**src/rtl/a51_keystream_gen.sv**
```systemverilog
// A5/1 keystream core.
// Three LFSRs (19/22/23 bits) absorb a session key and a frame number with
// regular clocking, run a majority-clocked mixing phase, then stream one
// keystream bit per valid/ready handshake. Register contents stay visible on
// the debug outputs after a run completes, until the next start.
module a51_keystream_gen #(
  parameter int unsigned KEY_BITS   = 64,
  parameter int unsigned FRAME_BITS = 22,
  parameter int unsigned MIX_CYCLES = 100,
  parameter int unsigned KS_BITS    = 228
) (
  input  logic                  clock,
  input  logic                  reset,     // asynchronous, active-low
  input  logic [KEY_BITS-1:0]   key,
  input  logic [FRAME_BITS-1:0] frame,
  input  logic                  start,
  input  logic                  ks_ready,
  output logic                  ks_valid,
  output logic                  ks_bit,
  output logic                  busy,
  output logic                  done,
  output logic [18:0]           out19,
  output logic [21:0]           out22,
  output logic [22:0]           out23
);

  // The counter serves every phase, so it must hold the largest phase length.
  localparam int unsigned CNT_MAX_A = (KEY_BITS > MIX_CYCLES + 1) ? KEY_BITS : MIX_CYCLES + 1;
  localparam int unsigned CNT_MAX   = (CNT_MAX_A > KS_BITS) ? CNT_MAX_A : KS_BITS;
  localparam int unsigned CNT_W     = $clog2(CNT_MAX) + 1;
  localparam int unsigned KEY_IDX_W   = (KEY_BITS   > 1) ? $clog2(KEY_BITS)   : 1;
  localparam int unsigned FRAME_IDX_W = (FRAME_BITS > 1) ? $clog2(FRAME_BITS) : 1;

  typedef enum logic [2:0] {
    S_IDLE,
    S_LOAD_KEY,
    S_LOAD_FRAME,
    S_MIX,
    S_STREAM
  } state_t;

  state_t           r_state;
  logic [CNT_W-1:0] r_cnt;
  logic [18:0]      r_r1;
  logic [21:0]      r_r2;
  logic [22:0]      r_r3;
  logic             r_ks_valid;
  logic             r_busy;
  logic             r_done;

  logic        w_key_bit;
  logic        w_frame_bit;
  logic        w_in_bit;
  logic        w_r1_fb;
  logic        w_r2_fb;
  logic        w_r3_fb;
  logic        w_c1;
  logic        w_c2;
  logic        w_c3;
  logic        w_maj;
  logic [18:0] w_r1_reg;
  logic [21:0] w_r2_reg;
  logic [22:0] w_r3_reg;
  logic [18:0] w_r1_maj;
  logic [21:0] w_r2_maj;
  logic [22:0] w_r3_maj;
  logic        w_handshake;
  logic        w_last_bit;

  // Key and frame are read bit-serially, indexed by the phase counter.
  assign w_key_bit   = key[r_cnt[KEY_IDX_W-1:0]];
  assign w_frame_bit = frame[r_cnt[FRAME_IDX_W-1:0]];

  // Select the bit being absorbed during the regular-clock load phases.
  always_comb begin
    // NOTE: default assignment first so no path leaves w_in_bit unassigned,
    // which would otherwise infer a latch.
    w_in_bit = 1'b0;
    if (r_state == S_LOAD_KEY) begin
      w_in_bit = w_key_bit;
    end else if (r_state == S_LOAD_FRAME) begin
      w_in_bit = w_frame_bit;
    end
  end

  // Feedback taps of each register.
  assign w_r1_fb = r_r1[13] ^ r_r1[16] ^ r_r1[17] ^ r_r1[18];
  assign w_r2_fb = r_r2[20] ^ r_r2[21];
  assign w_r3_fb = r_r3[7]  ^ r_r3[20] ^ r_r3[21] ^ r_r3[22];

  // Regular clock: every register shifts toward the MSB, mixing in the input bit.
  assign w_r1_reg = {r_r1[17:0], w_r1_fb ^ w_in_bit};
  assign w_r2_reg = {r_r2[20:0], w_r2_fb ^ w_in_bit};
  assign w_r3_reg = {r_r3[21:0], w_r3_fb ^ w_in_bit};

  // Majority clock: only registers whose clock bit agrees with the majority shift.
  assign w_c1  = r_r1[8];
  assign w_c2  = r_r2[10];
  assign w_c3  = r_r3[10];
  assign w_maj = (w_c1 & w_c2) | (w_c1 & w_c3) | (w_c2 & w_c3);

  assign w_r1_maj = (w_c1 == w_maj) ? {r_r1[17:0], w_r1_fb} : r_r1;
  assign w_r2_maj = (w_c2 == w_maj) ? {r_r2[20:0], w_r2_fb} : r_r2;
  assign w_r3_maj = (w_c3 == w_maj) ? {r_r3[21:0], w_r3_fb} : r_r3;

  assign w_handshake = r_ks_valid & ks_ready;
  assign w_last_bit  = (r_cnt == CNT_W'(KS_BITS - 1));

  // Control FSM, LFSR state and registered status outputs.
  always_ff @(posedge clock or negedge reset) begin
    if (!reset) begin
      r_state    <= S_IDLE;
      r_cnt      <= '0;
      r_r1       <= '0;
      r_r2       <= '0;
      r_r3       <= '0;
      r_ks_valid <= 1'b0;
      r_busy     <= 1'b0;
      r_done     <= 1'b0;
    end else begin
      // NOTE: non-blocking assignments throughout, so every branch below sees
      // the register values from before this edge.
      r_done <= 1'b0;
      // busy trails the state by one edge, which keeps it high through the
      // cycle in which done pulses.
      r_busy <= (r_state != S_IDLE);

      unique case (r_state)
        S_IDLE: begin
          if (start) begin
            r_r1    <= '0;
            r_r2    <= '0;
            r_r3    <= '0;
            r_cnt   <= '0;
            r_state <= S_LOAD_KEY;
          end
        end

        S_LOAD_KEY: begin
          r_r1 <= w_r1_reg;
          r_r2 <= w_r2_reg;
          r_r3 <= w_r3_reg;
          if (r_cnt == CNT_W'(KEY_BITS - 1)) begin
            r_cnt   <= '0;
            r_state <= S_LOAD_FRAME;
          end else begin
            r_cnt <= r_cnt + CNT_W'(1);
          end
        end

        S_LOAD_FRAME: begin
          r_r1 <= w_r1_reg;
          r_r2 <= w_r2_reg;
          r_r3 <= w_r3_reg;
          if (r_cnt == CNT_W'(FRAME_BITS - 1)) begin
            r_cnt   <= '0;
            r_state <= S_MIX;
          end else begin
            r_cnt <= r_cnt + CNT_W'(1);
          end
        end

        // The final mixing clock is the pre-output clock of the first bit.
        S_MIX: begin
          r_r1 <= w_r1_maj;
          r_r2 <= w_r2_maj;
          r_r3 <= w_r3_maj;
          if (r_cnt == CNT_W'(MIX_CYCLES)) begin
            r_cnt      <= '0;
            r_ks_valid <= 1'b1;
            r_state    <= S_STREAM;
          end else begin
            r_cnt <= r_cnt + CNT_W'(1);
          end
        end

        // Advance only on an accepted bit; the last bit leaves the registers
        // untouched so the debug outputs show the state that produced it.
        S_STREAM: begin
          if (w_handshake) begin
            if (w_last_bit) begin
              r_cnt      <= '0;
              r_ks_valid <= 1'b0;
              r_done     <= 1'b1;
              r_state    <= S_IDLE;
            end else begin
              r_r1  <= w_r1_maj;
              r_r2  <= w_r2_maj;
              r_r3  <= w_r3_maj;
              r_cnt <= r_cnt + CNT_W'(1);
            end
          end
        end

        default: begin
          r_cnt      <= '0;
          r_ks_valid <= 1'b0;
          r_state    <= S_IDLE;
        end
      endcase
    end
  end

  assign ks_bit   = r_r1[18] ^ r_r2[21] ^ r_r3[22];
  assign ks_valid = r_ks_valid;
  assign busy     = r_busy;
  assign done     = r_done;
  assign out19    = r_r1;
  assign out22    = r_r2;
  assign out23    = r_r3;

endmodule

```
**config.mk**
```make
export PLATFORM = ihp-sg13g2
export DESIGN_NAME = a51_keystream_gen
export DESIGN_NICKNAME = d
export VERILOG_FILES = /design/src/rtl/a51_keystream_gen.sv
export SDC_FILE = /design/constraint.sdc
export NUM_CORES = 1
export LEC_CHECK = 0
export BUFFER_PORTS_ARGS = -buffer_cell sg13g2_buf_4
export CORE_MARGIN = 24
export CORE_UTILIZATION = 45
export CTS_CLUSTER_DIAMETER = 40
export CTS_CLUSTER_SIZE = 6
export DETAILED_ROUTE_END_ITERATION = 8
export PLACE_DENSITY = 0.67
export SLEW_MARGIN = 0
export SYNTH_ARGS = -nofsm -noshare
export SYNTH_HDL_FRONTEND = slang
export SYNTH_SLANG_ARGS = --single-unit
```
**constraint.sdc**
```tcl
create_clock -name clock -period 2.4 [get_ports clock]
set_input_delay 0.48 -clock clock [delete_from_list [all_inputs] [get_ports clock]]
set_output_delay 0.48 -clock clock [all_outputs]
set_load 0.05 [all_outputs]
```
# ---- After elaboration in Yosys (flattened, before gate mapping)
# Index checks and enable logic that the tools add are counted.
dict set report totals {
  ff_bits 79
  input_bits 90
  out_inout_bits 68
  wordCells 99
}
dict set report classes {
  add_sub_neg 1
  order_cmp 2
  eq_ne 18
  n_mux 42
  bitwise 19
  reduce_logical 9
}
# op n
set op_table {}
lappend op_table {{$mux W23} 4}
lappend op_table {{$pmux W23 S4} 1}
lappend op_table {{$mux W22} 4}
lappend op_table {{$pmux W22 S4} 1}
lappend op_table {{$mux W19} 4}
lappend op_table {{$pmux W19 S4} 1}
lappend op_table {{$mux W9} 6}
lappend op_table {{$pmux W9 S5} 1}
lappend op_table {{$mux W3} 6}
lappend op_table {{$pmux W3 S5} 1}
lappend op_table {{$xor A1 B1 Y1} 12}
lappend op_table {{$mux W1} 10}
lappend op_table {{$ne A2 B2 Y1 const B} 5}
lappend op_table {{$add A9 B1 Y9 const B} 1}
lappend op_table {{$eq A9 B5 Y1 const B} 1}
lappend op_table {{$eq A9 B6 Y1 const B} 1}
lappend op_table {{$eq A9 B7 Y1 const B} 1}
lappend op_table {{$eq A9 B8 Y1 const B} 1}
lappend op_table {{$reduce_and A4 Y1} 2}
lappend op_table {{$lt A6 B7 Y1 const B} 1}
lappend op_table {{$bmux W1 S6} 1}
lappend op_table {{$eq A3 B2 Y1 const B} 2}
lappend op_table {{$lt A5 B6 Y1 const B} 1}
lappend op_table {{$reduce_and A6 Y1} 1}
lappend op_table {{15 further kinds} 22}

# ---- Logic depth before layout (Yosys ltp)
# Gate-level depths: netlist of run 1.
dict set report logic_depth {
  word_depth 8
  depth_mapped 10
  ltp_nobuf 7
}

# ---- Worst setup path after synthesis of run 1
# OpenSTA, ideal clock, no wires.
dict set report synth_timing {
  kind {input -> register}
  from {in key[31]}
  to {reg r_r1[0] (netlist: out19[0])}
  setup_ns 0.122
  t_arrival_ns 1.356
  t_required_ns 2.278
  setup_slack_ns 0.921
  path_stages 8
  n_path_buf 1
  cell_sequence {mux4_1 -> mux2_1 -> nor4_1 -> nor4_1 -> a221oi_1 -> buf_2 -> nand4_1 -> nand3b_1}
}
dict set report synth_between {
  elab_chain_cells 5
}
# element line
set synth_lines {}
lappend synth_lines {{start: declaration} 14} ;# input logic [KEY_BITS-1:0] key,
lappend synth_lines {{$bmux W1 S6} 71} ;# assign w_key_bit = key[r_cnt[KEY_IDX_W-1:0]];
lappend synth_lines {{$mux W1 (implied by the code)} 71}
lappend synth_lines {{$mux W1} 79} ;# if (r_state == S_LOAD_KEY) begin
lappend synth_lines {{$xor A1 B1 Y1} 92} ;# assign w_r1_reg = {r_r1[17:0], w_r1_fb ^ w_in_bit};
lappend synth_lines {{$pmux W19 S4} 128} ;# unique case (r_state)
lappend synth_lines {{end signal: assignment} 140} ;# r_r1 <= w_r1_reg;
lappend synth_lines {{end signal: assignment} 152} ;# r_r1 <= w_r1_reg;
lappend synth_lines {{end signal: assignment} 165} ;# r_r1 <= w_r1_maj;
lappend synth_lines {{end: declaration} 44} ;# logic [18:0] r_r1;
# Every way passes these cells. The select of a mux whose other input is x is not followed.
# A chain may end at the register's enable or synchronous reset.

# ---- Worst setup path in the final report of run 1
dict set report layout_timing {
  from {reg r_cnt[1]}
  to {reg r_r3[0] (netlist: out23[0])}
}
dict set report layout_between {
  elab_chain_cells 6
  elab_cells_between_ends 11
  classes_between {2 x eq/ne; 7 x mux; 1 x bitwise; 1 x reduce/logical}
}
# element line
set layout_lines {}
lappend layout_lines {{start: declaration} 43} ;# logic [CNT_W-1:0] r_cnt;
lappend layout_lines {{start signal: assignment} 147} ;# r_cnt <= r_cnt + CNT_W'(1);
lappend layout_lines {{start signal: assignment} 159} ;# r_cnt <= r_cnt + CNT_W'(1);
lappend layout_lines {{start signal: assignment} 173} ;# r_cnt <= r_cnt + CNT_W'(1);
lappend layout_lines {{$bmux W1 S5} 72} ;# assign w_frame_bit = frame[r_cnt[FRAME_IDX_W-1:0]];
lappend layout_lines {{$mux W1 (implied by the code)} 72}
lappend layout_lines {{$mux W1} 81} ;# end else if (r_state == S_LOAD_FRAME) begin
lappend layout_lines {{$mux W1} 79}
lappend layout_lines {{$xor A1 B1 Y1} 94} ;# assign w_r3_reg = {r_r3[21:0], w_r3_fb ^ w_in_bit};
lappend layout_lines {{$pmux W23 S4} 128}
lappend layout_lines {{end signal: assignment} 142} ;# r_r3 <= w_r3_reg;
lappend layout_lines {{end signal: assignment} 154} ;# r_r3 <= w_r3_reg;
lappend layout_lines {{end signal: assignment} 167} ;# r_r3 <= w_r3_maj;
lappend layout_lines {{end: declaration} 46} ;# logic [22:0] r_r3;
# Parallel ways exist; a longest one is shown, timed or not. The select of a mux whose other input is x is not followed.

==> reports/results.md, run 1 <==
| Item | This run | Unit |
| --- | --- | --- |
| Max-fanout violation count | 1 | - |
| Setup bufs post-CTS | 0 | - |
| Hold EP | out22[8] | - |
| Violated checks | fanout limit | - |
| Highest net fanout along the worst path | 8 | - |
| CP Launch Point | r_cnt[1] | - |
| Global-route wire length before repair | 30.5 | mm |
| Part of the Yosys area used for sequential elements | 0.459 | - |
| Number of slew-limit violations in the final report | 0 | - |
| Proportion of layout cells with a drive suffix above 1 | 0.281 | - |
| Total global routing track utilization | 0.0793 | - |
| Synth Warn # | 1 | - |
| Final Total Pwr | 5.40 | mW |
| Post-CTS Hold Fix Bufs | 0 | - |
| Actual slew at the worst max-slew pin | 0.364 | ns |
| Port Buffer Count | 157 | - |
| Die ar. | 34,200 | um2 |
| Number of sinks handled by clock tree synthesis | 79 | - |
| Detail Route Metal3 WL | 8.69 | mm |
| Post-Place Cell Area | 10,600 | um2 |
| Worst min-delay path startpoint | out22[7] | - |
| Antenna diode count | 0 | - |
| Commonest cells after routing, fill and taps aside | buf_4, dfrbpq_1, inv_1, o21ai_1, nand3_1 | - |
| Number of hold violations in the final report | 0 | - |
| Vias post-DR | 4,036 | - |
| Share of the cycle needed by the critical path after routing | 0.791 | - |
| Result of the run | complete, but fails checks | - |
| Max capacitance violation total | 0 | - |
| Layout overhead on the synthesized area | 30.4 | % |
| Critical Path Sink Type | flip-flop | - |
| Critical Path AT | 2.10 | ns |
| Post-Syn Area | 8430 | um2 |
| Unrepaired setup endpoints after global routing | false | - |
| Number of global-route vias before repair | 4,297 | - |
| 1st-iter DRT viols | 144 | - |
| Largest area contributor in the synthesized netlist | dfrbpq_1 | - |
| Starting Density | 0.466 | - |
| Critical R2R Launch | r_cnt[1] | - |
| Cell count after placement | 661 | - |
| Avg Synthesized Cell Area | 17.4 | um2 |
| # H-tree levels | 4 | - |
| WL Metal2 | 11.0 | mm |
| Pin count of the biggest net entering global routing | 17 | - |
| DR pass1 iterations | 4 | - |
| Number of gates resized after CTS | 0 | - |
| Cell count of the worst reg-to-reg path | 9 | - |
| Tmin final | 1.90 | ns |
| Tapcells inserted | 0 | - |
| Worst voltage drop across the vdd grid | 5.50 | mV |
| Vert. Die Dim | 185 | um |
| Required time at the worst-slack endpoint | 2.60 | ns |
| Floorplan core area | 18,100 | um2 |
| Count of cell types in the netlist | 36 | - |
| Count of pins on the block boundary | 158 | - |
| Flop2flop setup slack | 0.50 | ns |
| DR WL/cell | 29.3 | um |
| Filler cells | 945 | - |
| Clock root cell | buf_4 | - |
| Static leakage power | 527 | nW |
| Total wirelength of the detailed-routed design | 19.9 | mm |
| Half-perimeter wire length after detailed placement | 16.6 | mm |
| Post-route DRC violation count | 0 | - |
| Number of buffers on the longest clock path | 2 | - |
| Post-Synthesis Cells | 483 | - |
| HP Class | flip-flop to flip-flop | - |
| Aggregate negative setup slack | 0 | ns |
| GR Overflow Total | 0 | - |
| Vias per cell | 5.94 | - |
| Hold path depth | 2 | - |
| Antenna-violating nets left | 0 | - |
| Nets@finish | 770 | - |
| Most common cell after layout, fill and taps aside | buf_4 | - |
| Initial antenna violation count | 0 | - |
| Cell row count | 35 | - |
| Final Non-Filler Cells | 679 | - |
| Max Clock Freq | 0.527 | GHz |
| Top post-synthesis cells by area | dfrbpq_1, mux4_1, o21ai_1 | - |
| X dimension of the die | 185 | um |
| Routability congestion estimate from global placement | 0.572 | - |
| TritonCTS clock tree | built | - |
| Area share of the leading cell type in the synthesized netlist | 0.459 | - |
| Post-synthesis net count | 573 | - |
| WS Path Type | flip-flop to flip-flop | - |
| Worst r2r dst | out23[0] | - |
| Num CTS Buffers | 17 | - |
| Most frequently used flop master after synthesis | dfrbpq_1 | - |
| Relative slew slack | 0.855 | - |
| Total length of routed Metal4 wires | 181 | um |
| Power per cell area | 491 | nW/um2 |
| Worst setup SP type | flip-flop | - |
| CTS clock-pin slew for the worst setup and hold paths | 0.03 | ns |
| Final setup viols | 0 | - |
| #FFs+latches synth | 79 | - |
| Final worst clock skew | 0.00764 | ns |
| Final standard cell area without fillers | 11,000 | um2 |
| Clock insertion delay at the later pin of the skew report | 0.33 | ns |
flip-flops by register name (all words and copies together) (netlist names):
name      count
out23        23
r_cnt         9
done          1
busy          1
out19        19
out22        22
r_state       3
ks_valid      1
how the worst max path moves through the flow:
stage	slack [ns]	end	cells after the start
3_3_place_gp	0.51	out23[18]	9
6_report	0.50	out23[0]	9
4_1_cts	0.48	out23[0]	10
2_1_floorplan	0.92	out19[0]	8
3_5_place_dp	0.42	out23[16]	9
5_1_grt	0.31	out23[0]	10
worst max-delay path, cell delays in order (launching register included):
cell	delay, ns
dfrbpq_1	0.36
buf_2	0.24
mux4_1	0.26
mux2_1	0.14
nor4_1	0.12
nor4_1	0.08
a221oi_1	0.18
buf_1	0.19
nand4_1	0.14
nand3_1	0.07
per-layer routing:
| metal | global-route usage | up-vias | part of all wire |
|---|---|---|---|
| Metal5 | 0 | - | 0 |
| Metal4 | 0 | 0 | 0.0091 |
| Metal3 | 0.126 | 55 | 0.44 |
| Metal2 | 0.199 | 1848 | 0.55 |
| Metal1 | - | 2133 | - |
final cells by class:
class                   instances  area (um2)  share of cell area
flip-flops and latches         79        3870               0.352
clock buffers                  17         392              0.0357
inverters                      67         365              0.0332
multi-input cells             300        3630               0.330
repair buffers                215        2720               0.248
clock inverters                 1        5.44            0.000496
synthesized netlist by cell type, types with 3 or more instances:
cell type	instances
o21ai_1	68
nand3_1	66
buf_4	12
nor2_1	17
and4_1	3
nor3_1	4
buf_1	7
a21o_1	4
xor2_1	4
nand3b_1	4
or2_1	6
a21oi_2	3
a21oi_1	9
xnor2_1	13
nor2b_1	9
inv_1	67
nand4_1	4
nand2_1	15
mux2_1	12
and2_1	6
buf_8	7
nor4_1	7
dfrbpq_1	79
buf_2	9
nand2b_1	11
mux4_1	21
report_power, final:
part           internal [mW]  total (mW)  switching (mW)
combinational          0.972        2.26            1.29
clock                  0.503       0.834           0.331
sequential              2.14        2.30           0.161
cell families (layout without fill, tap and decap cells):
family,after synthesis,after routing,synth area share
flip-flops,79,79,0.459
AO/OA/AOI/OAI,88,88,0.100
XOR/XNOR,17,17,0.0293
buffers and inverters,104,300,0.110
multiplexers,33,33,0.121
AND/OR/NAND/NOR,162,162,0.180
through the flow:
step           setup WS (ns)  utilization  hold WS [ns]
4_1_cts                0.480        0.607         0.306
5_1_grt                0.312        0.607         0.321
3_5_place_dp           0.419        0.585         0.295
6_report               0.503        0.607         0.302
3_3_place_gp           0.512        0.585         0.292
2_1_floorplan          0.921            -         0.317
No activity file was read; power rests on OpenSTA's default activity.
==> run 2: changes to the inputs <==
Settings changed: ABC_AREA set to 1, PLACE_DENSITY 0.67 to 0.68.
Clock period 2.4 ns to 1.8 ns, I/O delays scaled along.
==> run 2 against run 1 <==
Against the previous run: the flow still finishes with violations (fanout limit); synthesized area decreased by 2.0%; worst hold slack lost 0.081 ns; final area fell by 0.63%; power grew 53%.
==> reports/results.md, run 2 <==
| Item | This run | Unit | vs previous |
| --- | --- | --- | --- |
| Result of the run | complete, but fails checks | - |  |
| Violated checks | fanout limit | - |  |
| Number of gates on the worst path with buffers counted | 13 | - | +4 |
| Slowest cell on the critical path | dfrbpq_1 | - |  |
| Worst setup SP type | flip-flop | - |  |
| Sequential power share | 0.418 | - | -0.008 |
| Floorplan core area | 17,900 | um2 | -1.1% |
| X dimension of the die | 183 | um | -0.76% |
| Final Total Pwr | 8.27 | mW | +53% |
| WP buf/inv | 3 | - | +1 |
| Final standard cell area without fillers | 10,900 | um2 | -0.63% |
| Vias per cell | 5.73 | - | -3.6% |
| Dominant delay contributor by cell family on the critical path | simple AND/OR/NAND/NOR gates | - |  |
| Top post-synthesis cells by area | dfrbpq_1, nand3_1, nand2_1 | - |  |
| TritonCTS clock tree | built | - |  |
| NetSw | 3.13 | mW | +76% |
| Post-Syn Area | 8250 | um2 | -2.0% |
| Vias post-DR | 4,356 | - | +7.9% |
| Total length of routed Metal4 wires | 345 | um | +91% |
| Part of the total power dissipated in the clock network | 0.136 | - | -0.019 |
| Antenna-violating nets left | 0 | - | unchanged |
| Final core utilization | 0.610 | - | +0.00261 |
| Global-route wire length before repair | 31.1 | mm | +1.9% |
| Total global routing track utilization | 0.0812 | - | +0.00185 |
| Number of global-route vias before repair | 4,601 | - | +7.1% |
| GR Overflow Total | 0 | - | unchanged |
| Layout overhead on the synthesized area | 32.2 | % |  |
| Cell row count | 35 | - | unchanged |
| Post-synthesis net count | 648 | - | +13% |
| Critical Path AT | 1.81 | ns | -0.29 ns |
| Worst hold slack | 0.221 | ns | -0.0810 ns |
| Aggregate negative setup slack | 0 | ns | unchanged |
| Largest stage delay, worst path | 0.26 | ns | -0.10 ns |
| Total wirelength of the detailed-routed design | 20.4 | mm | +2.8% |
| Routability congestion estimate from global placement | 0.618 | - | +8.0% |
| Number of sinks handled by clock tree synthesis | 79 | - | unchanged |
| Static leakage power | 512 | nW | -2.9% |
| Largest area contributor in the synthesized netlist | dfrbpq_1 | - |  |
| DR pass1 iterations | 4 | - | unchanged |
| Cell count of the worst reg-to-reg path | 13 | - | +4 |
| Port Buffer Count | 157 | - | unchanged |
| Actual slew at the worst max-slew pin | 0.247 | ns | -0.118 ns |
| Number of buffers on the longest clock path | 2 | - | unchanged |
| Clock insertion delay at the later pin of the skew report | 0.33 | ns | about the same |
| Hold path depth | 3 | - | +1 |
| Synth Warn # | 1 | - | unchanged |
| Post-route DRC violation count | 0 | - | unchanged |
| Share of the cycle needed by the critical path after routing | 0.889 | - | +0.0986 |
| Tmin final | 1.60 | ns | -0.297 ns |
| DR WL/cell | 26.9 | um | -8.1% |
| Final worst clock skew | 0.0117 | ns | +0.00402 ns |
| Detail Route Metal3 WL | 10.3 | mm | +19% |
| Final setup viols | 0 | - | unchanged |
| Post-Synthesis Cells | 558 | - | +16% |
| Tapcells inserted | 0 | - | unchanged |
| Half-perimeter wire length after detailed placement | 17.2 | mm | +3.5% |
| Leading cell types by count after synthesis | dfrbpq_1, nand2_1, inv_1, nand3_1, o21ai_1 | - |  |
| Vert. Die Dim | 183 | um | -0.76% |
| Most common cell after layout, fill and taps aside | buf_4 | - |  |
| Num CTS Buffers | 17 | - | unchanged |
| CTS clock-pin slew for the worst setup and hold paths | 0.03 | ns | about the same |
| Number of slew-limit violations in the final report | 0 | - | unchanged |
| Proportion of layout cells with a drive suffix above 1 | 0.268 | - | -0.0129 |
| 1st-iter DRT viols | 144 | - | unchanged |
| HP Class | primary input to flip-flop | - |  |
| Number of flip-flops in the largest register | 23 | - | unchanged |
| Nets@finish | 851 | - | +11% |
| Required time at the worst-slack endpoint | 2.01 | ns | -0.59 ns |
| Post-CTS Hold Fix Bufs | 0 | - | unchanged |
| Critical Path Sink Type | flip-flop | - |  |
| Post-Place Cell Area | 10,500 | um2 | -0.72% |
| Pin count of the biggest net entering global routing | 17 | - | unchanged |
| Starting Density | 0.461 | - | -0.00467 |
| Area share of the leading cell type in the synthesized netlist | 0.469 | - | +0.00963 |
| Die ar. | 33,600 | um2 | -1.5% |
| Highest net fanout along the worst path | 8 | - | unchanged |
| Max capacitance violation total | 0 | - | unchanged |
| Power per cell area | 758 | nW/um2 | +54% |
| Count of cell types in the netlist | 31 | - | -14% |
| Least setup slack across all paths after layout | 0.199 | ns | -0.303 ns |
| #FFs+latches synth | 79 | - | unchanged |
| Critical path cell sequence | buf_1 -> inv_2 -> nor2_2 -> buf_1 -> nand2_1 -> nand4_1 -> a21oi_1 -> nor3_1 -> o21ai_1 -> nand2_2 -> nand2_1 -> nand3_1 -> nand2_1 | - |  |
| Avg Synthesized Cell Area | 14.8 | um2 | -15% |
| Most frequent cell after synthesis | dfrbpq_1 | - |  |
| Initial antenna violation count | 0 | - | unchanged |
| Count of pins on the block boundary | 158 | - | unchanged |
| Final Non-Filler Cells | 760 | - | +12% |
| Number of hold violations in the final report | 0 | - | unchanged |
| Cell count after placement | 742 | - | +12% |
| Antenna diode count | 0 | - | unchanged |
| Worst setup slack before clock tree synthesis | 0.179 | ns | -0.240 ns |
| Relative slew slack | 0.902 | - | +0.0469 |
| Most frequently used flop master after synthesis | dfrbpq_1 | - |  |
| WS Path Type | flip-flop to flip-flop | - |  |
| WL Metal2 | 9.73 | mm | -12% |
| Cell internal power dissipation | 5.14 | mW | +42% |
| Max Clock Freq | 0.625 | GHz | +19% |
| # H-tree levels | 4 | - | unchanged |
| Commonest cells after routing, fill and taps aside | buf_4, dfrbpq_1, nand2_1, inv_1, nand3_1 | - |  |
| Logic gate share of total power | 0.446 | - | +0.026 |
| Part of the Yosys area used for sequential elements | 0.469 | - | +0.00963 |
| Worst voltage drop across the vdd grid | 10.3 | mV | +88% |
| Max-fanout violation count | 1 | - | unchanged |
| Crit-path most repeated cell | nand2_1 | - |  |
| Sw Ratio | 0.379 | - | +0.0483 |
| Clock root cell | buf_4 | - |  |
-- run 2: cell count changes in the layout (fill, tap and decap cells not counted), moves of 9 or more --
| cell | before | now |
|---|---|---|
| mux4_1 | 21 | 0 |
| nand2b_1 | 11 | 1 |
| a21o_1 | 4 | 28 |
| a22oi_1 | 2 | 18 |
| nor2_2 | 1 | 10 |
| mux2_1 | 12 | 0 |
| a21oi_1 | 9 | 30 |
| nor2_1 | 17 | 39 |
| o21ai_1 | 68 | 46 |
| nor2b_1 | 9 | 23 |
| nand2_1 | 15 | 64 |
| nor3_1 | 4 | 39 |
-- run 2: tightest hold or removal path: stages --
cell and delay [ns]:
buf_4 0.06, nand2_1 0.05, nor2_1 0.04
-- run 2: metal layers --
| metal | global-route usage | share of wire | vias up |
|---|---|---|---|
| Metal4 | 0 | 0.017 | 2 |
| Metal1 | - | - | 2333 |
| Metal2 | 0.182 | 0.48 | 1964 |
| Metal3 | 0.146 | 0.51 | 57 |
| Metal5 | 0 | 0.0012 | - |
-- run 2: path summary, 6_finish.rpt --
path / startpoint / endpoint / slack [ns]
min in group asynchronous: reset / out22[21] / 0.24
worst min register to register: r_cnt[7] / r_cnt[7] / 0.30
worst min-delay path: ks_ready / done / 0.22
worst max-delay path: r_cnt[0] / out23[0] / 0.20
max in group asynchronous: reset / r_cnt[3] / 1.05
worst max register to register: r_cnt[0] / out23[0] / 0.20
-- run 2: cell type report --
type | count | area [um2]
fillers | 989 | 6990
flip-flops and latches | 79 | 3870
multi-input cells | 381 | 3520
repair buffers | 213 | 2700
inverters | 69 | 421
clock buffers | 17 | 392
clock inverters | 1 | 5.44
-- run 2: power groups by stage --
stage | sequential [mW] | clock (mW) | combinational (mW)
after global placement | 3.47 | 0 | 3.66
after detailed placement | 3.49 | 0 | 3.69
after CTS | 3.46 | 1.15 | 3.71
after global routing | 3.51 | 1.21 | 4.04
final | 3.46 | 1.12 | 3.69
after floorplan | 4.14 | 0 | 1.94
-- run 2: cells by family after synthesis --
group	Yosys count	share of synthesized area
xor+xnor	9	0.0158
flops	79	0.469
simple gates	249	0.258
compound gates	123	0.152
buf+inv	98	0.105
-- run 2: repair_timing --
item | CTS | global route
setup buffers | 0 | 0
resized for setup | 0 | 2
endpoints found under the setup margin | 0 | 12
==> run 3: changes to the inputs <==
Settings changed: CTS_BUF_LIST set to sg13g2_buf_8, PLACE_DENSITY 0.68 to 0.77.
==> run 3 against run 2 <==
Against the previous run: the run still ends with fanout limit unresolved; first-iteration DRC count rose by 70%; critical path type unchanged; non-clock buffer count rose by 12; highest routed layer unchanged; power grew 1.3%.
==> reports/results.md, run 3 (synthesis results as in run 2) <==
| Item | This run | Unit | vs previous |
| --- | --- | --- | --- |
| Result of the run | complete, but fails checks | - |  |
| Violated checks | fanout limit | - |  |
| Highest net fanout along the worst path | 8 | - | unchanged |
| Critical Path Sink Type | flip-flop | - |  |
| Antenna diode count | 0 | - | unchanged |
| Starting Density | 0.461 | - | unchanged |
| Number of slew-limit violations in the final report | 0 | - | unchanged |
| Multi-input gate area in the final layout | 3520 | um2 | -0.10% |
| Worst voltage drop across the vdd grid | 10.9 | mV | +5.7% |
| DR pass1 iterations | 4 | - | unchanged |
| Required time at the worst-slack endpoint | 1.91 | ns | -0.10 ns |
| Critical Path AT | 1.73 | ns | -0.08 ns |
| Half-perimeter wire length after detailed placement | 17.2 | mm | -0.38% |
| Final core utilization | 0.616 | - | +0.00638 |
| GR Overflow Total | 0 | - | unchanged |
| Initial antenna violation count | 0 | - | unchanged |
| Floorplan core area | 17,900 | um2 | unchanged |
| Relative slew slack | 0.905 | - | +0.00318 |
| Post-route DRC violation count | 0 | - | unchanged |
| Static leakage power | 519 | nW | +1.3% |
| Tmin final | 1.62 | ns | +0.0192 ns |
| Sequential power share | 0.415 | - | -0.003 |
| Power per cell area | 760 | nW/um2 | +0.24% |
| Pin count of the biggest net entering global routing | 17 | - | unchanged |
| Num CTS Buffers | 17 | - | unchanged |
| CTS clock-pin slew for the worst setup and hold paths | 0.03 | ns | about the same |
| Worst r2r dst | out22[0] | - |  |
| Number of buffers on the longest clock path | 2 | - | unchanged |
| Share of the cycle needed by the critical path after routing | 0.900 | - | +0.0106 |
| Cell count of the worst reg-to-reg path | 15 | - | +2 |
| DR WL/cell | 26.8 | um | -0.35% |
| Final Total Pwr | 8.38 | mW | +1.3% |
| Vert. Die Dim | 183 | um | unchanged |
| TritonCTS clock tree | built | - |  |
| Largest stage delay, worst path | 0.28 | ns | +0.02 ns |
| Max-fanout violation count | 1 | - | unchanged |
| 1st-iter DRT viols | 245 | - | +70% |
| Count of pins on the block boundary | 158 | - | unchanged |
| Global-route wire length before repair | 31.6 | mm | +1.5% |
| Hold EP | r_cnt[7] | - |  |
| Clock root cell | buf_8 | - |  |
| Routability congestion estimate from global placement | 0.636 | - | +2.9% |
| Filler cells | 914 | - | -7.6% |
| Number of flip-flops in the largest register | 23 | - | unchanged |
| Tapcells inserted | 0 | - | unchanged |
| Number of global-route vias before repair | 4,656 | - | +1.2% |
| Slowest cell on the critical path | dfrbpq_1 | - |  |
| Worst setup SP type | flip-flop | - |  |
| Part of the total power dissipated in the clock network | 0.135 | - | about the same |
| # H-tree levels | 4 | - | unchanged |
| Worst min-delay path startpoint | r_cnt[7] | - |  |
| Aggregate negative setup slack | 0 | ns | unchanged |
| Logic gate share of total power | 0.450 | - | +0.004 |
| Commonest cells after routing, fill and taps aside | buf_4, dfrbpq_1, nand2_1, buf_1, inv_1 | - |  |
| Vias per cell | 5.82 | - | +1.5% |
| Total wirelength of the detailed-routed design | 20.7 | mm | +1.2% |
| Layout overhead on the synthesized area | 33.6 | % |  |
| Max capacitance violation total | 0 | - | unchanged |
| Antenna-violating nets left | 0 | - | unchanged |
| Flop2flop setup slack | 0.18 | ns | -0.02 ns |
| Port Buffer Count | 157 | - | unchanged |
| Critical R2R Launch | r_cnt[0] | - |  |
| Detail Route Metal3 WL | 9.26 | mm | -10% |
| Number of hold violations in the final report | 0 | - | unchanged |
| WS Path Type | flip-flop to flip-flop | - |  |
| Cell row count | 35 | - | unchanged |
| Actual slew at the worst max-slew pin | 0.239 | ns | -0.00798 ns |
| Nets@finish | 863 | - | +1.4% |
| Critical path cell sequence | buf_1 -> nor2_2 -> buf_8 -> buf_1 -> a22oi_1 -> nand3_1 -> nand2_1 -> nand2_1 -> nand3_1 -> nand2_1 -> nand2_1 -> nand2_2 -> nand2_1 -> nand3_1 -> nand2_1 | - |  |
| Proportion of layout cells with a drive suffix above 1 | 0.268 | - | -0.000286 |
| Unrepaired setup endpoints after global routing | false | - |  |
| WL Metal2 | 10.9 | mm | +12% |
| Worst hold slack | 0.288 | ns | +0.0667 ns |
| HP Class | flip-flop to flip-flop | - |  |
| Final worst clock skew | 0.00497 | ns | -0.00669 ns |
| Final setup viols | 0 | - | unchanged |
| Die ar. | 33,600 | um2 | unchanged |
| Number of sinks handled by clock tree synthesis | 79 | - | unchanged |
| Post-CTS Hold Fix Bufs | 0 | - | unchanged |
| Max Clock Freq | 0.617 | GHz | -1.2% |
| Crit-path most repeated cell | nand2_1 | - |  |
| Sequential cell area | 3870 | um2 | unchanged |
| X dimension of the die | 183 | um | unchanged |
| Cell internal power dissipation | 5.19 | mW | +1.1% |
| Vias post-DR | 4,493 | - | +3.1% |
| Clock insertion delay at the later pin of the skew report | 0.23 | ns | -0.10 ns |
| Total global routing track utilization | 0.0822 | - | +0.00102 |
| Most common cell after layout, fill and taps aside | buf_4 | - |  |
| NetSw | 3.19 | mW | +1.7% |
| Sw Ratio | 0.380 | - | +0.00136 |
| Hold path depth | 2 | - | -1 |
| Total length of routed Metal4 wires | 452 | um | +31% |
[run 3: cell types whose count changed in the layout (fill, tap and decap cells not counted)]
| cell | before | now |
|---|---|---|
| buf_1 | 54 | 63 |
| buf_2 | 1 | 3 |
| buf_4 | 158 | 157 |
| buf_8 | 17 | 19 |
| inv_1 | 61 | 60 |
| inv_2 | 3 | 4 |
| nor2b_1 | 23 | 24 |
| nor2b_2 | 3 | 2 |
[run 3: layout make-up]
type                    instances  area share
flip-flops and latches         79       0.351
repair buffers                225       0.255
inverters                      69      0.0383
clock inverters                 1    0.000494
multi-input cells             381       0.319
clock buffers                  17      0.0364
[run 3: power groups by stage]
stage	combinational, mW	sequential, mW	clock [mW]
after global routing	4.09	3.52	1.22
after global placement	3.62	3.48	0
final	3.77	3.48	1.14
after detailed placement	3.69	3.50	0
after floorplan	1.94	4.14	0
after CTS	3.71	3.48	1.15
[run 3: metal layers]
| metal | vias up | GRT usage | share of wire |
|---|---|---|---|
| Metal4 | 4 | 0 | 0.022 |
| Metal5 | - | 0 | 0.0021 |
| Metal3 | 86 | 0.129 | 0.45 |
| Metal2 | 2046 | 0.208 | 0.53 |
| Metal1 | 2357 | - | - |
[run 3: worst max-delay path: cells and delay by family, from the launching register on]
kind / cells / cell delay (ns)
buffers and inverters: 3 / 0.36
AND/OR/NAND/NOR: 11 / 0.76
AO/OA/AOI/OAI: 1 / 0.11
flip-flops: 1 / 0.28
[run 3: worst max-delay path by stage]
stage	to	startpoint	cells after the start
floorplan	out22[21]	out22[10]	10
global placement	out19[0]	r_cnt[0]	16
detailed placement	out23[3]	r_state[2]	12
CTS	out23[8]	r_state[2]	11
global route	out22[0]	r_cnt[0]	16
finish	out22[0]	r_cnt[0]	15
[run 3: what timing repair did]
| item | CTS | global route |
|---|---|---|
| setup buffers | 0 | 8 |
| gates resized for setup | 0 | 3 |
| endpoints found under the setup margin | 0 | 31 |
[run 3: metrics by stage]
| step | setup WS, ns | cell area [um2] | std cells |
|---|---|---|---|
| 5_1_grt | 0.0000311 | 11000 | 772 |
| 3_5_place_dp | 0.128 | 10500 | 746 |
| 3_3_place_gp | 0.205 | 10500 | 746 |
| 2_1_floorplan | 0.495 | 8250 | 558 |
| 4_1_cts | 0.0975 | 10900 | 764 |
| 6_report | 0.180 | 11000 | 772 |
